The PDK used here is ASAP7 with modified .lib files: the timing, capacitance and power values were changed, while the .lef, .gds and wire RC files are unchanged. All results below are for the modified .lib, and differ from what the original PDK gives.

===== src/rtl/mem_stage_ws.sv =====
// mem_stage_ws: MIPS MEM stage with a wait-state word-addressed data memory.
//
// A valid load or store is accepted in IDLE. The block then spends
// WAIT_STATES+1 cycles in BUSY and one cycle in DONE. mem_freeze stalls the
// pipeline from the request cycle through the last BUSY cycle. An illegal
// request raises mem_fault for as long as it is present in IDLE and does not
// stall the pipeline.
//
// Ports:
//   clk            rising-edge clock
//   rst            asynchronous active-low reset
//   MEM_R_EN_in    load request
//   MEM_W_EN_in    store request
//   ALU_result_in  byte address
//   ST_val         store data
//   mem_freeze     combinational stall request
//   Mem_read_value registered load data, updated only when a load completes
//   mem_fault      combinational illegal-access flag
module mem_stage_ws #(
    parameter int unsigned BASE_ADDR   = 1024,
    parameter int unsigned DEPTH       = 64,
    parameter int unsigned WAIT_STATES = 1
) (
    input  logic        clk,
    input  logic        rst,
    input  logic        MEM_R_EN_in,
    input  logic        MEM_W_EN_in,
    input  logic [31:0] ALU_result_in,
    input  logic [31:0] ST_val,
    output logic        mem_freeze,
    output logic [31:0] Mem_read_value,
    output logic        mem_fault
);

    localparam int unsigned CNT_W = (WAIT_STATES == 0) ? 1 : $clog2(WAIT_STATES + 1);
    localparam int unsigned IDX_W = $clog2(DEPTH);

    typedef enum logic [1:0] {
        S_IDLE = 2'd0,
        S_BUSY = 2'd1,
        S_DONE = 2'd2
    } state_e;

    state_e             state_q, state_d;
    logic [CNT_W-1:0]   cnt_q, cnt_d;
    logic [31:0]        rd_q, rd_d;
    logic [31:0]        mem_q [DEPTH];

    logic [31:0]        offset;
    logic [IDX_W-1:0]   idx;
    logic               req;
    logic               acc_valid;
    logic               mem_we;
    logic               freeze_c;
    logic               fault_c;

    // Address decode; the subtraction wraps, so the below-base check stands alone
    assign offset    = ALU_result_in - 32'(BASE_ADDR);
    assign idx       = offset[IDX_W+1:2];
    assign req       = MEM_R_EN_in | MEM_W_EN_in;
    assign acc_valid = (ALU_result_in >= 32'(BASE_ADDR))
                     && ((offset >> 2) < 32'(DEPTH))
                     && (ALU_result_in[1:0] == 2'b00)
                     && !(MEM_R_EN_in && MEM_W_EN_in);

    // State, wait counter and load data register
    always_ff @(posedge clk or negedge rst) begin
        if (!rst) begin
            state_q <= S_IDLE;
            cnt_q   <= '0;
            rd_q    <= '0;
        end else begin
            state_q <= state_d;
            cnt_q   <= cnt_d;
            rd_q    <= rd_d;
        end
    end

    // Next state, access strobes and stall/fault flags
    always_comb begin
        state_d  = state_q;
        cnt_d    = cnt_q;
        rd_d     = rd_q;
        mem_we   = 1'b0;
        freeze_c = 1'b0;
        fault_c  = 1'b0;
        unique case (state_q)
            S_IDLE: begin
                if (req) begin
                    if (acc_valid) begin
                        freeze_c = 1'b1;
                        cnt_d    = CNT_W'(WAIT_STATES);
                        state_d  = S_BUSY;
                    end else begin
                        fault_c  = 1'b1;
                    end
                end
            end
            S_BUSY: begin
                freeze_c = 1'b1;
                if (cnt_q != '0) begin
                    cnt_d = cnt_q - CNT_W'(1);
                end else begin
                    // Access edge: inputs are held stable by the frozen pipeline
                    state_d = S_DONE;
                    if (MEM_W_EN_in) begin
                        mem_we = 1'b1;
                    end else begin
                        rd_d = mem_q[idx];
                    end
                end
            end
            S_DONE: begin
                state_d = S_IDLE;
            end
            default: begin
                state_d = S_IDLE;
            end
        endcase
        // Flags are forced low while reset is held, whatever the inputs
        if (!rst) begin
            freeze_c = 1'b0;
            fault_c  = 1'b0;
        end
    end

    // Data array; contents survive reset
    always_ff @(posedge clk) begin
        if (mem_we) begin
            mem_q[idx] <= ST_val;
        end
    end

    assign mem_freeze     = freeze_c;
    assign mem_fault      = fault_c;
    assign Mem_read_value = rd_q;

endmodule


===== config.mk =====
export PLATFORM = asap7
export DESIGN_NAME = mem_stage_ws
export DESIGN_NICKNAME = d
export VERILOG_FILES = /design/src/rtl/mem_stage_ws.sv
export SDC_FILE = /design/constraint.sdc
export NUM_CORES = 2
export LEC_CHECK = 0
export CAP_MARGIN = 20
export CORE_AREA = 1.2 1.2 64.6 33.2
export CORNER = TC
export DETAILED_ROUTE_END_ITERATION = 10
export DIE_AREA = 0 0 65.8 34.4
export DONT_BUFFER_PORTS = 1
export GPL_ROUTABILITY_DRIVEN = 0
export PLACE_DENSITY_LB_ADDON = 0.2
export SLEW_MARGIN = 20
export SYNTH_ARGS = -nofsm -noshare
export SYNTH_HDL_FRONTEND = slang
export SYNTH_SLANG_ARGS = --single-unit
export TC_NLDM_LIB_FILES = /design/modified/asap7sc7p5t_AO_RVT_TT_nldm_211120.lib /design/modified/asap7sc7p5t_INVBUF_RVT_TT_nldm_220122.lib /design/modified/asap7sc7p5t_OA_RVT_TT_nldm_211120.lib /design/modified/asap7sc7p5t_SIMPLE_RVT_TT_nldm_211120.lib /design/modified/asap7sc7p5t_SEQ_RVT_TT_nldm_220123.lib

===== constraint.sdc =====
# times in ps, capacitances in fF
create_clock -name clk -period 670 [get_ports clk]
set_input_delay 100.5 -clock clk [delete_from_list [all_inputs] [get_ports clk]]
set_output_delay 100.5 -clock clk [all_outputs]
set_load 10 [all_outputs]

===== asap7_excerpts/config.mk =====
# Some lines of asap7/config.mk
# A value set with ?= is a default, which the design's own settings replace.
export DONT_USE_CELLS          = *x1p*_ASAP7* *xp*_ASAP7*
export DONT_USE_CELLS          += SDF* ICG*
export IO_PLACER_H             ?= M4
export IO_PLACER_V             ?= M5
export MIN_ROUTING_LAYER       ?= M2
export MIN_CLK_ROUTING_LAYER   ?= M4
export MAX_ROUTING_LAYER       ?= M7

===== asap7_excerpts/tech.lef =====
# Some lines of asap7/lef/asap7_tech_1x_201209.lef
LAYER M1
  TYPE ROUTING ;
  DIRECTION VERTICAL ;
  PITCH 0.036 ;
  WIDTH 0.018 ;
END M1
LAYER M2
  TYPE ROUTING ;
  DIRECTION HORIZONTAL ;
  WIDTH 0.018 ;
  PITCH 0.045 0.036 ;
END M2
LAYER M3
  TYPE ROUTING ;
  DIRECTION VERTICAL ;
  PITCH 0.036 ;
  WIDTH 0.018 ;
END M3
LAYER M4
  TYPE ROUTING ;
  DIRECTION HORIZONTAL ;
  PITCH 0.048 ;
  WIDTH 0.024 ;
END M4
LAYER M5
  TYPE ROUTING ;
  DIRECTION VERTICAL ;
  PITCH 0.048 ;
  WIDTH 0.024 ;
END M5
LAYER M6
  TYPE ROUTING ;
  DIRECTION HORIZONTAL ;
  PITCH 0.064 ;
  WIDTH 0.032 ;
END M6
LAYER M7
  TYPE ROUTING ;
  DIRECTION VERTICAL ;
  PITCH 0.064 ;
  WIDTH 0.032 ;
  TYPE ROUTING ;
  DIRECTION VERTICAL ;
END M7
# Some lines of asap7/lef/asap7sc7p5t_28_R_1x_220121a.lef
SITE asap7sc7p5t
  CLASS CORE ;
  SIZE 0.054 BY 0.270 ;
END asap7sc7p5t

===== asap7_excerpts/setRC.tcl =====
# Some lines of asap7/setRC.tcl
# kohm/um and fF/um, for estimates until the routed wires are extracted.
set_layer_rc -layer M2 -resistance 4.62311E-02 -capacitance 1.84542E-01
set_layer_rc -layer M3 -resistance 3.63251E-02 -capacitance 1.53955E-01
set_layer_rc -layer M4 -resistance 2.03083E-02 -capacitance 1.89434E-01
set_layer_rc -layer M5 -resistance 1.93005E-02 -capacitance 1.71593E-01
set_layer_rc -layer M6 -resistance 1.18619E-02 -capacitance 1.76146E-01
set_layer_rc -layer M7 -resistance 1.25311E-02 -capacitance 1.47030E-01
set_wire_rc -signal -resistance 3.23151E-02 -capacitance 1.73323E-01
set_wire_rc -clock -resistance 5.13971E-02 -capacitance 1.44549E-01

===== asap7_excerpts/modified/cells.lib =====
/* modified .lib (not the original values) */
/* Excerpt of the modified library that the flow read. Cells: for some kinds of gate, the type with
   the most instances after synthesis. It also covers part of the worst setup path after layout.
   Delay tables are given for some arcs of that path, cut to the rows and columns near its slews and
   loads. Where several tables fit an arc's edges, the slowest sets its delay; tables that set no
   delay on this path are left out. The other tables are samples, cut to their first index points.
   All files have the units and conditions of the first. Everything else is left out. */
/* /design/modified/asap7sc7p5t_AO_RVT_TT_nldm_211120.lib (modified) */
library (asap7sc7p5t_AO_RVT_TT_nldm_211120) {
  delay_model : table_lookup;
  capacitive_load_unit (1,ff);
  leakage_power_unit : "1pW";
  time_unit : "1ps";
  voltage_unit : "1V";
  nom_voltage : 0.7;
  lu_table_template (delay_template_7x7_x1) {
    variable_1 : input_net_transition;
    variable_2 : total_output_net_capacitance;
  }
  power_lut_template (power_template_7x7_x1) {
    variable_1 : input_transition_time;
    variable_2 : total_output_net_capacitance;
  }
  cell (AO21x1_ASAP7_75t_R) {
    area : 0.08748;
    leakage_power () {
      value : 154.093;
    }
    pin (Y) {
      direction : output;
      function : "(A1 * A2) + (B)";
      internal_power () {
        related_pin : "B";
        when : "(!A1 * !A2)";
        rise_power (power_template_7x7_x1) {
          index_1 ("5, 10");
          index_2 ("0.72, 1.44, 2.88");
          values ( \
            "0.0929862, 0.0967159, 0.0997694", \
            "0.089159, 0.092678, 0.0958438" \
          );
        }
      }
    }
    pin (A1) {
      direction : input;
      capacitance : 0.45038;
      rise_capacitance : 0.45038;
      fall_capacitance : 0.443458;
    }
    pin (A2) {
      direction : input;
      capacitance : 0.461716;
      rise_capacitance : 0.461716;
      fall_capacitance : 0.461384;
    }
    pin (B) {
      direction : input;
      capacitance : 0.462297;
      rise_capacitance : 0.457253;
      fall_capacitance : 0.462297;
    }
  }
  cell (AO221x1_ASAP7_75t_R) {
    area : 0.1458;
    pin (Y) {
      direction : output;
      function : "(A1 * A2) + (B1 * B2) + (C)";
      timing () {
        related_pin : "A2";
        timing_sense : positive_unate;
        timing_type : combinational;
        when : "(A1 * B1 * !B2 * !C)";
        cell_fall (delay_template_7x7_x1) {
          index_1 ("10, 20, 40");
          index_2 ("1.44, 2.88, 5.76, 11.52");
          values ( \
            "33.6397, 39.4609, 49.5757, 68.3457", \
            "35.8274, 41.6599, 51.7628, 70.5429", \
            "39.6463, 45.4797, 55.6072, 74.3859" \
          );
        }
      }
    }
    pin (A1) {
      direction : input;
      capacitance : 0.382247;
      rise_capacitance : 0.376586;
      fall_capacitance : 0.382247;
    }
    pin (A2) {
      direction : input;
      capacitance : 0.354461;
      rise_capacitance : 0.352668;
      fall_capacitance : 0.354461;
    }
    pin (B1) {
      direction : input;
      capacitance : 0.419447;
      rise_capacitance : 0.419292;
      fall_capacitance : 0.419447;
    }
    pin (B2) {
      direction : input;
      capacitance : 0.392813;
      rise_capacitance : 0.392813;
      fall_capacitance : 0.388318;
    }
    pin (C) {
      direction : input;
      capacitance : 0.390143;
      rise_capacitance : 0.384954;
      fall_capacitance : 0.390143;
    }
  }
}
/* /design/modified/asap7sc7p5t_INVBUF_RVT_TT_nldm_220122.lib (modified) */
library (asap7sc7p5t_INVBUF_RVT_TT_nldm_211120) {
  lu_table_template (delay_template_7x7_x1) {
    variable_1 : input_net_transition;
    variable_2 : total_output_net_capacitance;
  }
  cell (BUFx24_ASAP7_75t_R) {
    area : 0.4374;
    pin (Y) {
      direction : output;
      function : "A";
      timing () {
        related_pin : "A";
        timing_sense : positive_unate;
        timing_type : combinational;
        cell_fall (delay_template_7x7_x1) {
          index_1 ("5, 10, 20, 40, 80, 160, 320");
          index_2 ("23.04, 46.08, 92.16, 184.32");
          values ( \
            "27.0732, 32.1455, 40.9325, 57.1554", \
            "28.922, 33.9564, 42.7055, 58.9839", \
            "32.4134, 37.4846, 46.2829, 62.5017", \
            "39.5758, 44.6562, 53.4659, 69.6291", \
            "50.9084, 56.177, 65.0959, 81.4394", \
            "66.8276, 72.4922, 81.8002, 98.391", \
            "88.3562, 94.5581, 104.427, 121.536" \
          );
        }
      }
    }
    pin (A) {
      direction : input;
      capacitance : 2.18574;
      rise_capacitance : 2.1853;
      fall_capacitance : 2.18574;
    }
  }
  cell (BUFx2_ASAP7_75t_R) {
    area : 0.0729;
    leakage_power () {
      value : 193.725;
    }
    pin (Y) {
      direction : output;
      function : "A";
    }
    pin (A) {
      direction : input;
      capacitance : 0.496879;
      rise_capacitance : 0.496879;
      fall_capacitance : 0.496834;
    }
  }
  cell (INVx1_ASAP7_75t_R) {
    area : 0.04374;
    leakage_power () {
      value : 67.5296;
    }
    pin (Y) {
      direction : output;
      function : "!A";
      timing () {
        related_pin : "A";
        timing_sense : negative_unate;
        timing_type : combinational;
        cell_rise (delay_template_7x7_x1) {
          index_1 ("5, 10, 20");
          index_2 ("0.72, 1.44");
          values ( \
            "8.01229, 11.4158", \
            "10.0913, 13.4744", \
            "13.4481, 17.7116" \
          );
        }
      }
    }
    pin (A) {
      direction : input;
      capacitance : 0.464946;
      rise_capacitance : 0.464946;
      fall_capacitance : 0.464735;
    }
  }
}
/* /design/modified/asap7sc7p5t_OA_RVT_TT_nldm_211120.lib (modified) */
library (asap7sc7p5t_OA_RVT_TT_nldm_211120) {
  lu_table_template (delay_template_7x7_x1) {
    variable_1 : input_net_transition;
    variable_2 : total_output_net_capacitance;
  }
  cell (OA211x2_ASAP7_75t_R) {
    area : 0.11664;
    leakage_power () {
      value : 129.926;
    }
    pin (Y) {
      direction : output;
      function : "(A1 * B * C) + (A2 * B * C)";
      timing () {
        related_pin : "A2";
        timing_sense : positive_unate;
        timing_type : combinational;
        cell_fall (delay_template_7x7_x1) {
          index_1 ("160, 320");
          index_2 ("1.44, 2.88");
          values ( \
            "71.2473, 75.8659", \
            "94.0103, 98.9695" \
          );
        }
      }
    }
    pin (A1) {
      direction : input;
      capacitance : 0.488092;
      rise_capacitance : 0.483123;
      fall_capacitance : 0.488092;
    }
    pin (A2) {
      direction : input;
      capacitance : 0.516908;
      rise_capacitance : 0.516651;
      fall_capacitance : 0.516908;
    }
    pin (B) {
      direction : input;
      capacitance : 0.393812;
      rise_capacitance : 0.393812;
      fall_capacitance : 0.387549;
    }
    pin (C) {
      direction : input;
      capacitance : 0.404454;
      rise_capacitance : 0.404454;
      fall_capacitance : 0.395856;
    }
  }
  cell (OA31x2_ASAP7_75t_R) {
    area : 0.2187;
    pin (Y) {
      direction : output;
      function : "(A1 * B1) + (A2 * B1) + (A3 * B1)";
      timing () {
        related_pin : "A1";
        timing_sense : positive_unate;
        timing_type : combinational;
        cell_fall (delay_template_7x7_x1) {
          index_1 ("10, 20, 40");
          index_2 ("1.44, 2.88");
          values ( \
            "26.5645, 30.2494", \
            "28.6768, 32.3507", \
            "32.2496, 35.9989" \
          );
        }
      }
    }
    pin (A1) {
      direction : input;
      capacitance : 0.881756;
      rise_capacitance : 0.865563;
      fall_capacitance : 0.881756;
    }
    pin (A2) {
      direction : input;
      capacitance : 0.886317;
      rise_capacitance : 0.871746;
      fall_capacitance : 0.886317;
    }
    pin (A3) {
      direction : input;
      capacitance : 1.06364;
      rise_capacitance : 1.06364;
      fall_capacitance : 1.06217;
    }
    pin (B1) {
      direction : input;
      capacitance : 0.5018;
      rise_capacitance : 0.5018;
      fall_capacitance : 0.494049;
    }
  }
}
/* /design/modified/asap7sc7p5t_SIMPLE_RVT_TT_nldm_211120.lib (modified) */
library (asap7sc7p5t_SIMPLE_RVT_TT_nldm_211120) {
  lu_table_template (delay_template_7x7_x1) {
    variable_1 : input_net_transition;
    variable_2 : total_output_net_capacitance;
  }
  power_lut_template (power_template_7x7_x1) {
    variable_1 : input_transition_time;
    variable_2 : total_output_net_capacitance;
  }
  cell (AND2x2_ASAP7_75t_R) {
    area : 0.08748;
    leakage_power () {
      value : 193.224;
    }
    pin (Y) {
      direction : output;
      function : "(A * B)";
      timing () {
        related_pin : "A";
        timing_sense : positive_unate;
        timing_type : combinational;
        cell_rise (delay_template_7x7_x1) {
          index_1 ("5, 10");
          index_2 ("1.44, 2.88, 5.76");
          values ( \
            "17.0708, 20.2186, 25.6877", \
            "18.1349, 21.2732, 26.7634" \
          );
        }
      }
    }
    pin (A) {
      direction : input;
      capacitance : 0.328662;
      rise_capacitance : 0.328662;
      fall_capacitance : 0.31967;
    }
    pin (B) {
      direction : input;
      capacitance : 0.357899;
      rise_capacitance : 0.357697;
      fall_capacitance : 0.357899;
    }
  }
  cell (NAND2x1_ASAP7_75t_R) {
    area : 0.08748;
    leakage_power () {
      value : 83.0243;
    }
    pin (Y) {
      direction : output;
      function : "(!A) + (!B)";
      timing () {
        related_pin : "A";
        timing_sense : negative_unate;
        timing_type : combinational;
        cell_rise (delay_template_7x7_x1) {
          index_1 ("5, 10");
          index_2 ("0.72, 1.44, 2.88");
          values ( \
            "7.36774, 9.47232, 13.5772", \
            "8.58567, 10.7593, 14.8505" \
          );
        }
      }
    }
    pin (A) {
      direction : input;
      capacitance : 1.00999;
      rise_capacitance : 1.00999;
      fall_capacitance : 0.97305;
    }
    pin (B) {
      direction : input;
      capacitance : 1.01014;
      rise_capacitance : 1.00862;
      fall_capacitance : 1.01014;
    }
  }
  cell (NOR2x1_ASAP7_75t_R) {
    area : 0.08748;
    leakage_power () {
      value : 82.0628;
    }
    pin (Y) {
      direction : output;
      function : "(!A * !B)";
      timing () {
        related_pin : "A";
        timing_sense : negative_unate;
        timing_type : combinational;
        cell_rise (delay_template_7x7_x1) {
          index_1 ("5, 10, 20");
          index_2 ("0.72, 1.44");
          values ( \
            "8.73638, 11.3774", \
            "10.1517, 12.8136", \
            "12.3989, 15.3609" \
          );
        }
      }
      internal_power () {
        related_pin : "B";
        rise_power (power_template_7x7_x1) {
          index_1 ("5, 10");
          index_2 ("0.72, 1.44, 2.88");
          values ( \
            "0.269136, 0.27441, 0.2782", \
            "0.260603, 0.268719, 0.27097" \
          );
        }
      }
    }
    pin (A) {
      direction : input;
      capacitance : 0.991346;
      rise_capacitance : 0.954106;
      fall_capacitance : 0.991346;
    }
    pin (B) {
      direction : input;
      capacitance : 1.00701;
      rise_capacitance : 1.00701;
      fall_capacitance : 1.00456;
    }
  }
  cell (OR4x1_ASAP7_75t_R) {
    area : 0.10206;
    leakage_power () {
      value : 66.6202;
    }
    pin (Y) {
      direction : output;
      function : "(A) + (B) + (C) + (D)";
      timing () {
        related_pin : "D";
        timing_sense : positive_unate;
        timing_type : combinational;
        cell_fall (delay_template_7x7_x1) {
          index_1 ("10, 20");
          index_2 ("0.72, 1.44, 2.88");
          values ( \
            "44.8447, 49.6739, 57.5254", \
            "47.0633, 51.9174, 59.7681" \
          );
        }
      }
    }
    pin (A) {
      direction : input;
      capacitance : 0.423284;
      rise_capacitance : 0.423284;
      fall_capacitance : 0.420674;
    }
    pin (B) {
      direction : input;
      capacitance : 0.391817;
      rise_capacitance : 0.384163;
      fall_capacitance : 0.391817;
    }
    pin (C) {
      direction : input;
      capacitance : 0.388922;
      rise_capacitance : 0.381291;
      fall_capacitance : 0.388922;
    }
    pin (D) {
      direction : input;
      capacitance : 0.402735;
      rise_capacitance : 0.393902;
      fall_capacitance : 0.402735;
    }
  }
  cell (TIEHIx1_ASAP7_75t_R) {
    area : 0.04374;
    leakage_power () {
      value : 1.20126;
    }
    pin (H) {
      direction : output;
      function : "1";
    }
  }
  cell (XNOR2x2_ASAP7_75t_R) {
    area : 0.16038;
    leakage_power () {
      value : 267.287;
    }
    pin (Y) {
      direction : output;
      function : "(A * B) + (!A * !B)";
      timing () {
        related_pin : "A";
        timing_sense : positive_unate;
        timing_type : combinational;
        when : "B";
        cell_rise (delay_template_7x7_x1) {
          index_1 ("5, 10");
          index_2 ("1.44, 2.88");
          values ( \
            "20.3331, 23.7646", \
            "21.4052, 24.8363" \
          );
        }
      }
    }
    pin (A) {
      direction : input;
      capacitance : 0.953202;
      rise_capacitance : 0.949025;
      fall_capacitance : 0.953202;
    }
    pin (B) {
      direction : input;
      capacitance : 0.921541;
      rise_capacitance : 0.921541;
      fall_capacitance : 0.819055;
    }
  }
}
/* /design/modified/asap7sc7p5t_SEQ_RVT_TT_nldm_220123.lib (modified) */
library (asap7sc7p5t_SEQ_RVT_TT_nldm_220123) {
  lu_table_template (delay_template_7x7) {
    variable_1 : input_net_transition;
    variable_2 : total_output_net_capacitance;
  }
  power_lut_template (passive_power_template_7x1) {
    variable_1 : input_transition_time;
  }
  cell (DFFHQNx1_ASAP7_75t_R) {
    area : 0.2916;
    leakage_power () {
      value : 259.603;
    }
    pin (QN) {
      direction : output;
      function : "IQN";
      timing () {
        related_pin : "CLK";
        timing_sense : non_unate;
        timing_type : rising_edge;
        cell_rise (delay_template_7x7) {
          index_1 ("5, 10, 20");
          index_2 ("0.72, 1.44");
          values ( \
            "41.2593, 45.5475", \
            "42.7779, 47.0709", \
            "45.6452, 49.9395" \
          );
        }
      }
    }
    pin (CLK) {
      direction : input;
      capacitance : 0.427262;
      rise_capacitance : 0.42702;
      fall_capacitance : 0.427262;
      internal_power () {
        when : "(!D * !QN)";
        fall_power (passive_power_template_7x1) {
          index_1 ("5, 10");
          values ( \
            "0.510715, 0.50766" \
          );
        }
      }
    }
    pin (D) {
      direction : input;
      capacitance : 0.50294;
      rise_capacitance : 0.50294;
      fall_capacitance : 0.500135;
    }
    ff (IQN,IQNN) {
      clocked_on : "CLK";
      next_state : "!D";
    }
  }
}

# results with the modified .lib
# [Word-level counts from Yosys, hierarchy flattened]
# Memory sizes are Yosys's and may differ from the RTL's. A register that Yosys moved wholly into a read port is not among the register bits.
# Index checks and enable logic that the tools add are counted.
[op_classes] n_addsub=2 order_cmp=2 eq_ne=4 n_mux=21 bitwise=3 reduce_logical=12
[ops] operator="$ge A32 B11 Y1 const B" n=1
[ops] operator="$sub A32 B11 Y32 const B" n=1
[ops] operator="$lt A30 B7 Y1 const B" n=1
[ops] operator="$mux W1" n=15
[ops] operator="$reduce_and A3 Y1" n=3
[ops] operator="$mux W2" n=3
[ops] operator="$ne A2 B2 Y1 const B" n=3
[ops] operator="$logic_and A1 B1 Y1" n=4
[ops] operator="$logic_not A2 Y1" n=2
[ops] operator="$pmux W1 S2" n=2
[ops] operator="$pmux W2 S2" n=1
[ops] operator="$eq A2 B1 Y1 const B" n=1
[ops] operator="$logic_not A1 Y1" n=2
[ops] operator="$not A1 Y1" n=2
[ops] operator="$reduce_bool A2 Y1" n=1
[ops] operator="$or A1 B1 Y1" n=1
[ops] operator="$sub A1 B1 Y1 const B" n=1
[totals] register_bits=3 ramBits=2048 inputBits=68 out_inout_bits=34 elab_cells=47 mem_count=1
[mem_list] name="mem_q" depth=64 width=32 read_ports=1 rd_ports_with_merged_regs=1 wr=1 line="47" rtl="logic [31:0] mem_q [DEPTH];"

# [Depth between registers and ports, before layout]
[depth] ltp_word=9 mapped_depth=10 ltp_nobuf=6

# [Worst setup path after synthesis]
# Ideal clock, no wire load.
[synth_path] kind="input -> output" start="input ALU_result_in[31]" end="output mem_freeze" t_arrival_ps=381.2 required_time_ps=569.5 setup_slack_ps=188.3 path_stages=6 n_path_buf=0 cell_sequence="OR4x1 -> OR5x1 -> OR4x1 -> OR4x1 -> OR3x1 -> AOI21x1"
[synth_via] elab_chain_len=9 word_cells_on_any_way=10 cone_classes="1 x add/sub; 2 x order compare; 4 x mux; 3 x reduce/logical"
[synth_rtl] element="start: declaration" line="28" rtl="input logic [31:0] ALU_result_in,"
[synth_rtl] element="$sub A32 B11 Y32" line="58" rtl="assign offset = ALU_result_in - 32'(BASE_ADDR);"
[synth_rtl] element="$lt A30 B7 Y1" line="62" rtl="&& ((offset >> 2) < 32'(DEPTH))"
[synth_rtl] element="$logic_and A1 B1 Y1 *" line="62"
[synth_rtl] element="$logic_and A1 B1 Y1 *" line="63" rtl="&& (ALU_result_in[1:0] == 2'b00)"
[synth_rtl] element="$logic_and A1 B1 Y1 *" line="64" rtl="&& !(MEM_R_EN_in && MEM_W_EN_in);"
[synth_rtl] element="$mux W1 *" line="90" rtl="if (acc_valid) begin"
[synth_rtl] element="$mux W1 *" line="89" rtl="if (req) begin"
[synth_rtl] element="$pmux W1 S2 *" line="87" rtl="unique case (state_q)"
[synth_rtl] element="$mux W1 *" line="121" rtl="if (!rst) begin"
[synth_rtl] element="end: declaration" line="30" rtl="output logic mem_freeze,"
# Every way passes the cells marked *; elsewhere a longest branch is shown, timed or not.

# [Final worst setup path]
[layout_path] start="input ALU_result_in[2]" end="register rd_q[5] (netlist: Mem_read_value[5]), read port of mem_q"
[layout_via] elab_chain_len=1
[layout_rtl] element="$sub A32 B11 Y32" line="58"
[layout_rtl] element="end: declaration" line="46" rtl="logic [31:0] rd_q, rd_d;"
# No other way between the ends.
# A chain may end at the register's enable or synchronous reset.

# [Use of the excerpt's cells after synthesis]
[synth_cells_by_type] cell="DFFHQNx1" n=2048 total_area_um2=597.197
[synth_cells_by_type] cell="AO21x1" n=1995 total_area_um2=174.523
[synth_cells_by_type] cell="NOR2x1" n=1883 total_area_um2=164.725
[synth_cells_by_type] cell="NAND2x1" n=1093 total_area_um2=95.616
[synth_cells_by_type] cell="BUFx2" n=880 total_area_um2=64.152
[synth_cells_by_type] cell="INVx1" n=722 total_area_um2=31.580
[synth_cells_by_type] cell="OA211x2" n=587 total_area_um2=68.468
[synth_cells_by_type] cell="OR4x1" n=178 total_area_um2=18.167
[synth_cells_by_type] cell="AND2x2" n=143 total_area_um2=12.510
[synth_cells_by_type] cell="AO221x1" n=128 total_area_um2=18.662
[synth_cells_by_type] cell="OA31x2" n=32 total_area_um2=6.998
[synth_cells_by_type] cell="XNOR2x2" n=2 total_area_um2=0.321
[synth_cells_by_type] cell="TIEHIx1" n=1 total_area_um2=0.044
[synth_cells_by_type] cell="other types (17)" n=907 total_area_um2=105.180
[synth_cells_by_type] cell="all cells" n=10599 total_area_um2=1358.142

# [Cell delays on the worst setup path of the routed design]
# Extracted parasitics: loads include the wires, and delays are computed at the effective capacitance, not at the whole load.
[layout_launch] kind="input -> register" port_arrival_ps=100.5
[layout_path_arcs] cell="BUFx24" pins="A -> Y" edge_in_out="fall -> fall" wire_delay_in_ps=0.2 input_slew_ps=0.5 fanout=161 output_load_fF=148.25 cell_delay_ps=31.0
[layout_path_arcs] cell="BUFx24" pins="A -> Y" edge_in_out="fall -> fall" wire_delay_in_ps=15.5 input_slew_ps=78.5 fanout=89 output_load_fF=90.14 cell_delay_ps=49.2
[layout_path_arcs] cell="BUFx24" pins="A -> Y" edge_in_out="fall -> fall" wire_delay_in_ps=41.6 input_slew_ps=139.6 fanout=80 output_load_fF=84.82 cell_delay_ps=63.3
[layout_path_arcs] cell="BUFx24" pins="A -> Y" edge_in_out="fall -> fall" wire_delay_in_ps=71.9 input_slew_ps=227.9 fanout=64 output_load_fF=57.16 cell_delay_ps=76.7
[layout_path_arcs] cell="BUFx24" pins="A -> Y" edge_in_out="fall -> fall" wire_delay_in_ps=18.3 input_slew_ps=71.8 fanout=104 output_load_fF=93.28 cell_delay_ps=48.7
[layout_path_arcs] cell="OA211x2" pins="A2 -> Y" edge_in_out="fall -> fall" wire_delay_in_ps=83.8 input_slew_ps=265.1 fanout=1 output_load_fF=0.47 cell_delay_ps=82.9
[layout_path_arcs] cell="OR4x1" pins="D -> Y" edge_in_out="fall -> fall" wire_delay_in_ps=0.0 input_slew_ps=19.7 fanout=1 output_load_fF=1.31 cell_delay_ps=50.9
[layout_path_arcs] cell="AO221x1" pins="A2 -> Y" edge_in_out="fall -> fall" wire_delay_in_ps=0.2 input_slew_ps=21.8 fanout=1 output_load_fF=3.63 cell_delay_ps=44.2
[layout_path_arcs] cell="OA31x2" pins="A1 -> Y" edge_in_out="fall -> fall" wire_delay_in_ps=0.9 input_slew_ps=32.9 fanout=1 output_load_fF=0.56 cell_delay_ps=28.7
[layout_path_end] t_arrival_ps=808.6 required_time_ps=760.5 setup_slack_ps=-48.1

# results with the modified .lib
==> summary.md <==
| Metric | Value |
|---|---|
| Commonest non-fill, non-tap cells in the layout | `DFFHQNx1, AO21x1, NOR2x1` |
| Min-delay worst type | `input pin to register` |
| Clock skew | `13.7 ps` |
| F_max | `1390 MHz` |
| Outcome | `finished with violations` |
| Leakage power total | `1520 nW` |
| Slew HR | `6.69%` |
| TritonCTS Buffers | `94` |
| Setup-failing EPs final | `11` |
| Placeable Area | `0.00200 mm^2` |
| Synthesized cell area | `0.00136 mm^2` |
| Layout cell share with drive strength beyond 1 | `16.3%` |
| Port-buffer cells | `0` |
| Starting DRT DRC Count | `2813` |
| Worst Reg-to-Reg Cells | `7` |
| Clock sink count | `2083` |
| Fin. max-slew vios | `0` |
| Antenna-violating nets left | `0` |
| Layout Nets | `10100` |
| Worst skew pair latency | `109 ps` |
| Post-layout util | `69.6%` |
| Clk pin slew, worst setup/hold paths | `22 ps` |
| Starting density of the core | `67.9%` |
| Global route total overflow | `0` |
| DR DRC count | `0` |
| First-pass DRT Iterations | `6` |
| Post-route setup slack | `-48.1 ps` |
| Fillers | `9921` |
| Antenna Cells | `0` |
| Chip height | `34.4 um` |
| # rows | `117` |
| Die X | `65.8 um` |
| H-tree depth | `3` |
| Global-route wire length before repair | `46800 um` |
| Hold Path Stages | `1` |
| Final number of hold-violating endpoints | `0` |
| Seq/Total Area, Yosys | `44.9%` |
| Syn_area_per_cell | `0.128 um^2` |
| Vias in the first global route | `78700` |
| Worst VDD drop | `3350 uV` |
| Gate Count Post-Synth | `10600` |
| Failing checks | `setup timing` |
| Gr usage total | `16.4%` |
| Worst Tran Pin Value | `299 ps` |
| Final cell count without fillers | `10500` |
| Largest net degree at the start of global routing | `232` |
| CP max FO | `161` |
| Hpwl dp | `19100 um` |
| Vias per cell | `8.67` |
| CTS tree | `done` |
| Design Power | `6.66 mW` |
| DIE AREA | `0.00226 mm^2` |
| Critical path class | `input pin to register` |
| DR vias | `91000` |
| Period utilization | `107%` |
| Post-Place Worst Slack | `-44.1 ps` |
| Number of primary I/O pins | `102` |
| Post-Place Cells | `10300` |
| Synth Flop Type | `DFFHQNx1` |
| Crit path time final | `718 ps` |
| Area growth from synthesis to layout | `2.56%` |
| Detailed Route WL | `32400 um` |
| Critical Path RT | `761 ps` |
| Max Cap Viol | `0` |
| Root Buffer | `BUFx16f` |
| Asr flop ratio synth | `1.68%` |
| Yosys cell types | `30` |
| Per-cell routed wire length | `3.09 um` |
| Clock Tree Buf Depth | `3` |
| Pwr/cell area | `4780 mW/mm^2` |
| Yosys reg bits | `2083` |
| Most common cell after layout, fill and taps aside | `DFFHQNx1` |
| Worst Setup End Kind | `register` |
| Critical path arrival | `809 ps` |
| Ys Warns | `1` |
| Startpoint types | `input pin` |
kinds of logic (layout without fill, tap and decap cells):
group	after synthesis	after routing	synth area share, %
flops	2083	2083	44.9
xor+xnor	2	2	0.0236
compound gates	3269	3269	24.3
simple gates	3477	3477	22.6
other cells	1	35	0.00322
buf+inv	1767	1281	8.11
final timing paths:
path | to | slack, ps | start
setup / recovery | Mem_read_value[5]$_DFFE_PN0P_ | -48 | ALU_result_in[2]
hold / removal | mem_q[53][31]$_DFFE_PP_ | 11 | ST_val[31]
setup reg to reg | mem_q[33][5]$_DFFE_PP_ | 203 | state_q[0]$_DFFE_PN0P_
hold reg to reg | mem_q[15][10]$_DFFE_PP_ | 59 | mem_q[15][10]$_DFFE_PP_
max in group asynchronous | Mem_read_value[7]$_DFFE_PN0P_ | 580 | rst
min in group asynchronous | state_q[0]$_DFFE_PN0P_ | 30 | rst
layer usage:
| metal | vias up | wire [um] | global-route usage (%) |
|---|---|---|---|
| M7 | - | 3 | 0 |
| M6 | 2 | 19 | 0.0214 |
| M5 | 20 | 748 | 2.38 |
| M4 | 430 | 5630 | 5.91 |
| M3 | 6934 | 14400 | 31.0 |
| M2 | 49700 | 11600 | 41.3 |
| M1 | 34000 | - | - |
synthesized netlist by cell type (all sizes together), types with 35 or more instances:
cell type / n / area (um^2)
OAI21: 58 / 6.77
INV: 723 / 31.7
DFFHQN: 2048 / 597
NAND2: 1093 / 95.6
OR4: 178 / 18.2
OAI22: 95 / 13.9
OR2: 58 / 5.07
OA211: 587 / 68.5
AND2: 143 / 12.5
BUF: 1044 / 78.5
AO32: 83 / 9.68
AO221: 128 / 18.7
NOR2: 1883 / 165
AND3: 97 / 8.49
AO21: 1995 / 175
OA21: 255 / 26.0
DFFASRHQN: 35 / 13.3
power by group:
part / internal (mW) / switching (mW) / total (mW)
combinational: 0.218 / 0.253 / 0.472
clock: 1.72 / 1.18 / 2.89
sequential: 3.28 / 0.0163 / 3.30
stage by stage:
step	instance area [um^2]	hold WS, ps	TNS [ps]
5_1_grt	1390	4.68	-21.3
3_5_place_dp	1330	58.7	-715
2_1_floorplan	1360	57.1	0
4_1_cts	1390	0.0448	0
3_3_place_gp	1330	58.7	-410
6_report	1390	10.7	-348
what timing repair did:
action | CTS | global route
resized for setup | 0 | 0
endpoints found under the hold margin | 360 | 0
setup buffers | 0 | 1
hold buffers | 51 | 0
endpoints found under the setup margin | 0 | 975
final cells by class:
class	instances	area (um^2)	share of cell area, %
clock inverter	62	4.86	0.349
tap	353	10.3	0.739
multi-input combinational	6748	637	45.8
clock buffer	107	45.5	3.27
inverter	723	31.8	2.28
timing repair buffer	389	51.0	3.66
sequential	2083	610	43.8
tie	35	1.53	0.110
sequential cells by signal, summed over array words and instances (netlist names):
signal,flops
mem_q,2048
Mem_read_value,32
state_q,2
cnt_q,1
worst max-delay path, cell delays in order:
cell     delay [ps]
BUFx24           31
BUFx24           49
BUFx24           63
BUFx24           77
BUFx24           49
OA211x2          83
OR4x1            51
AO221x1          44
OA31x2           29
Note: power is estimated with default switching activity, not from simulation.
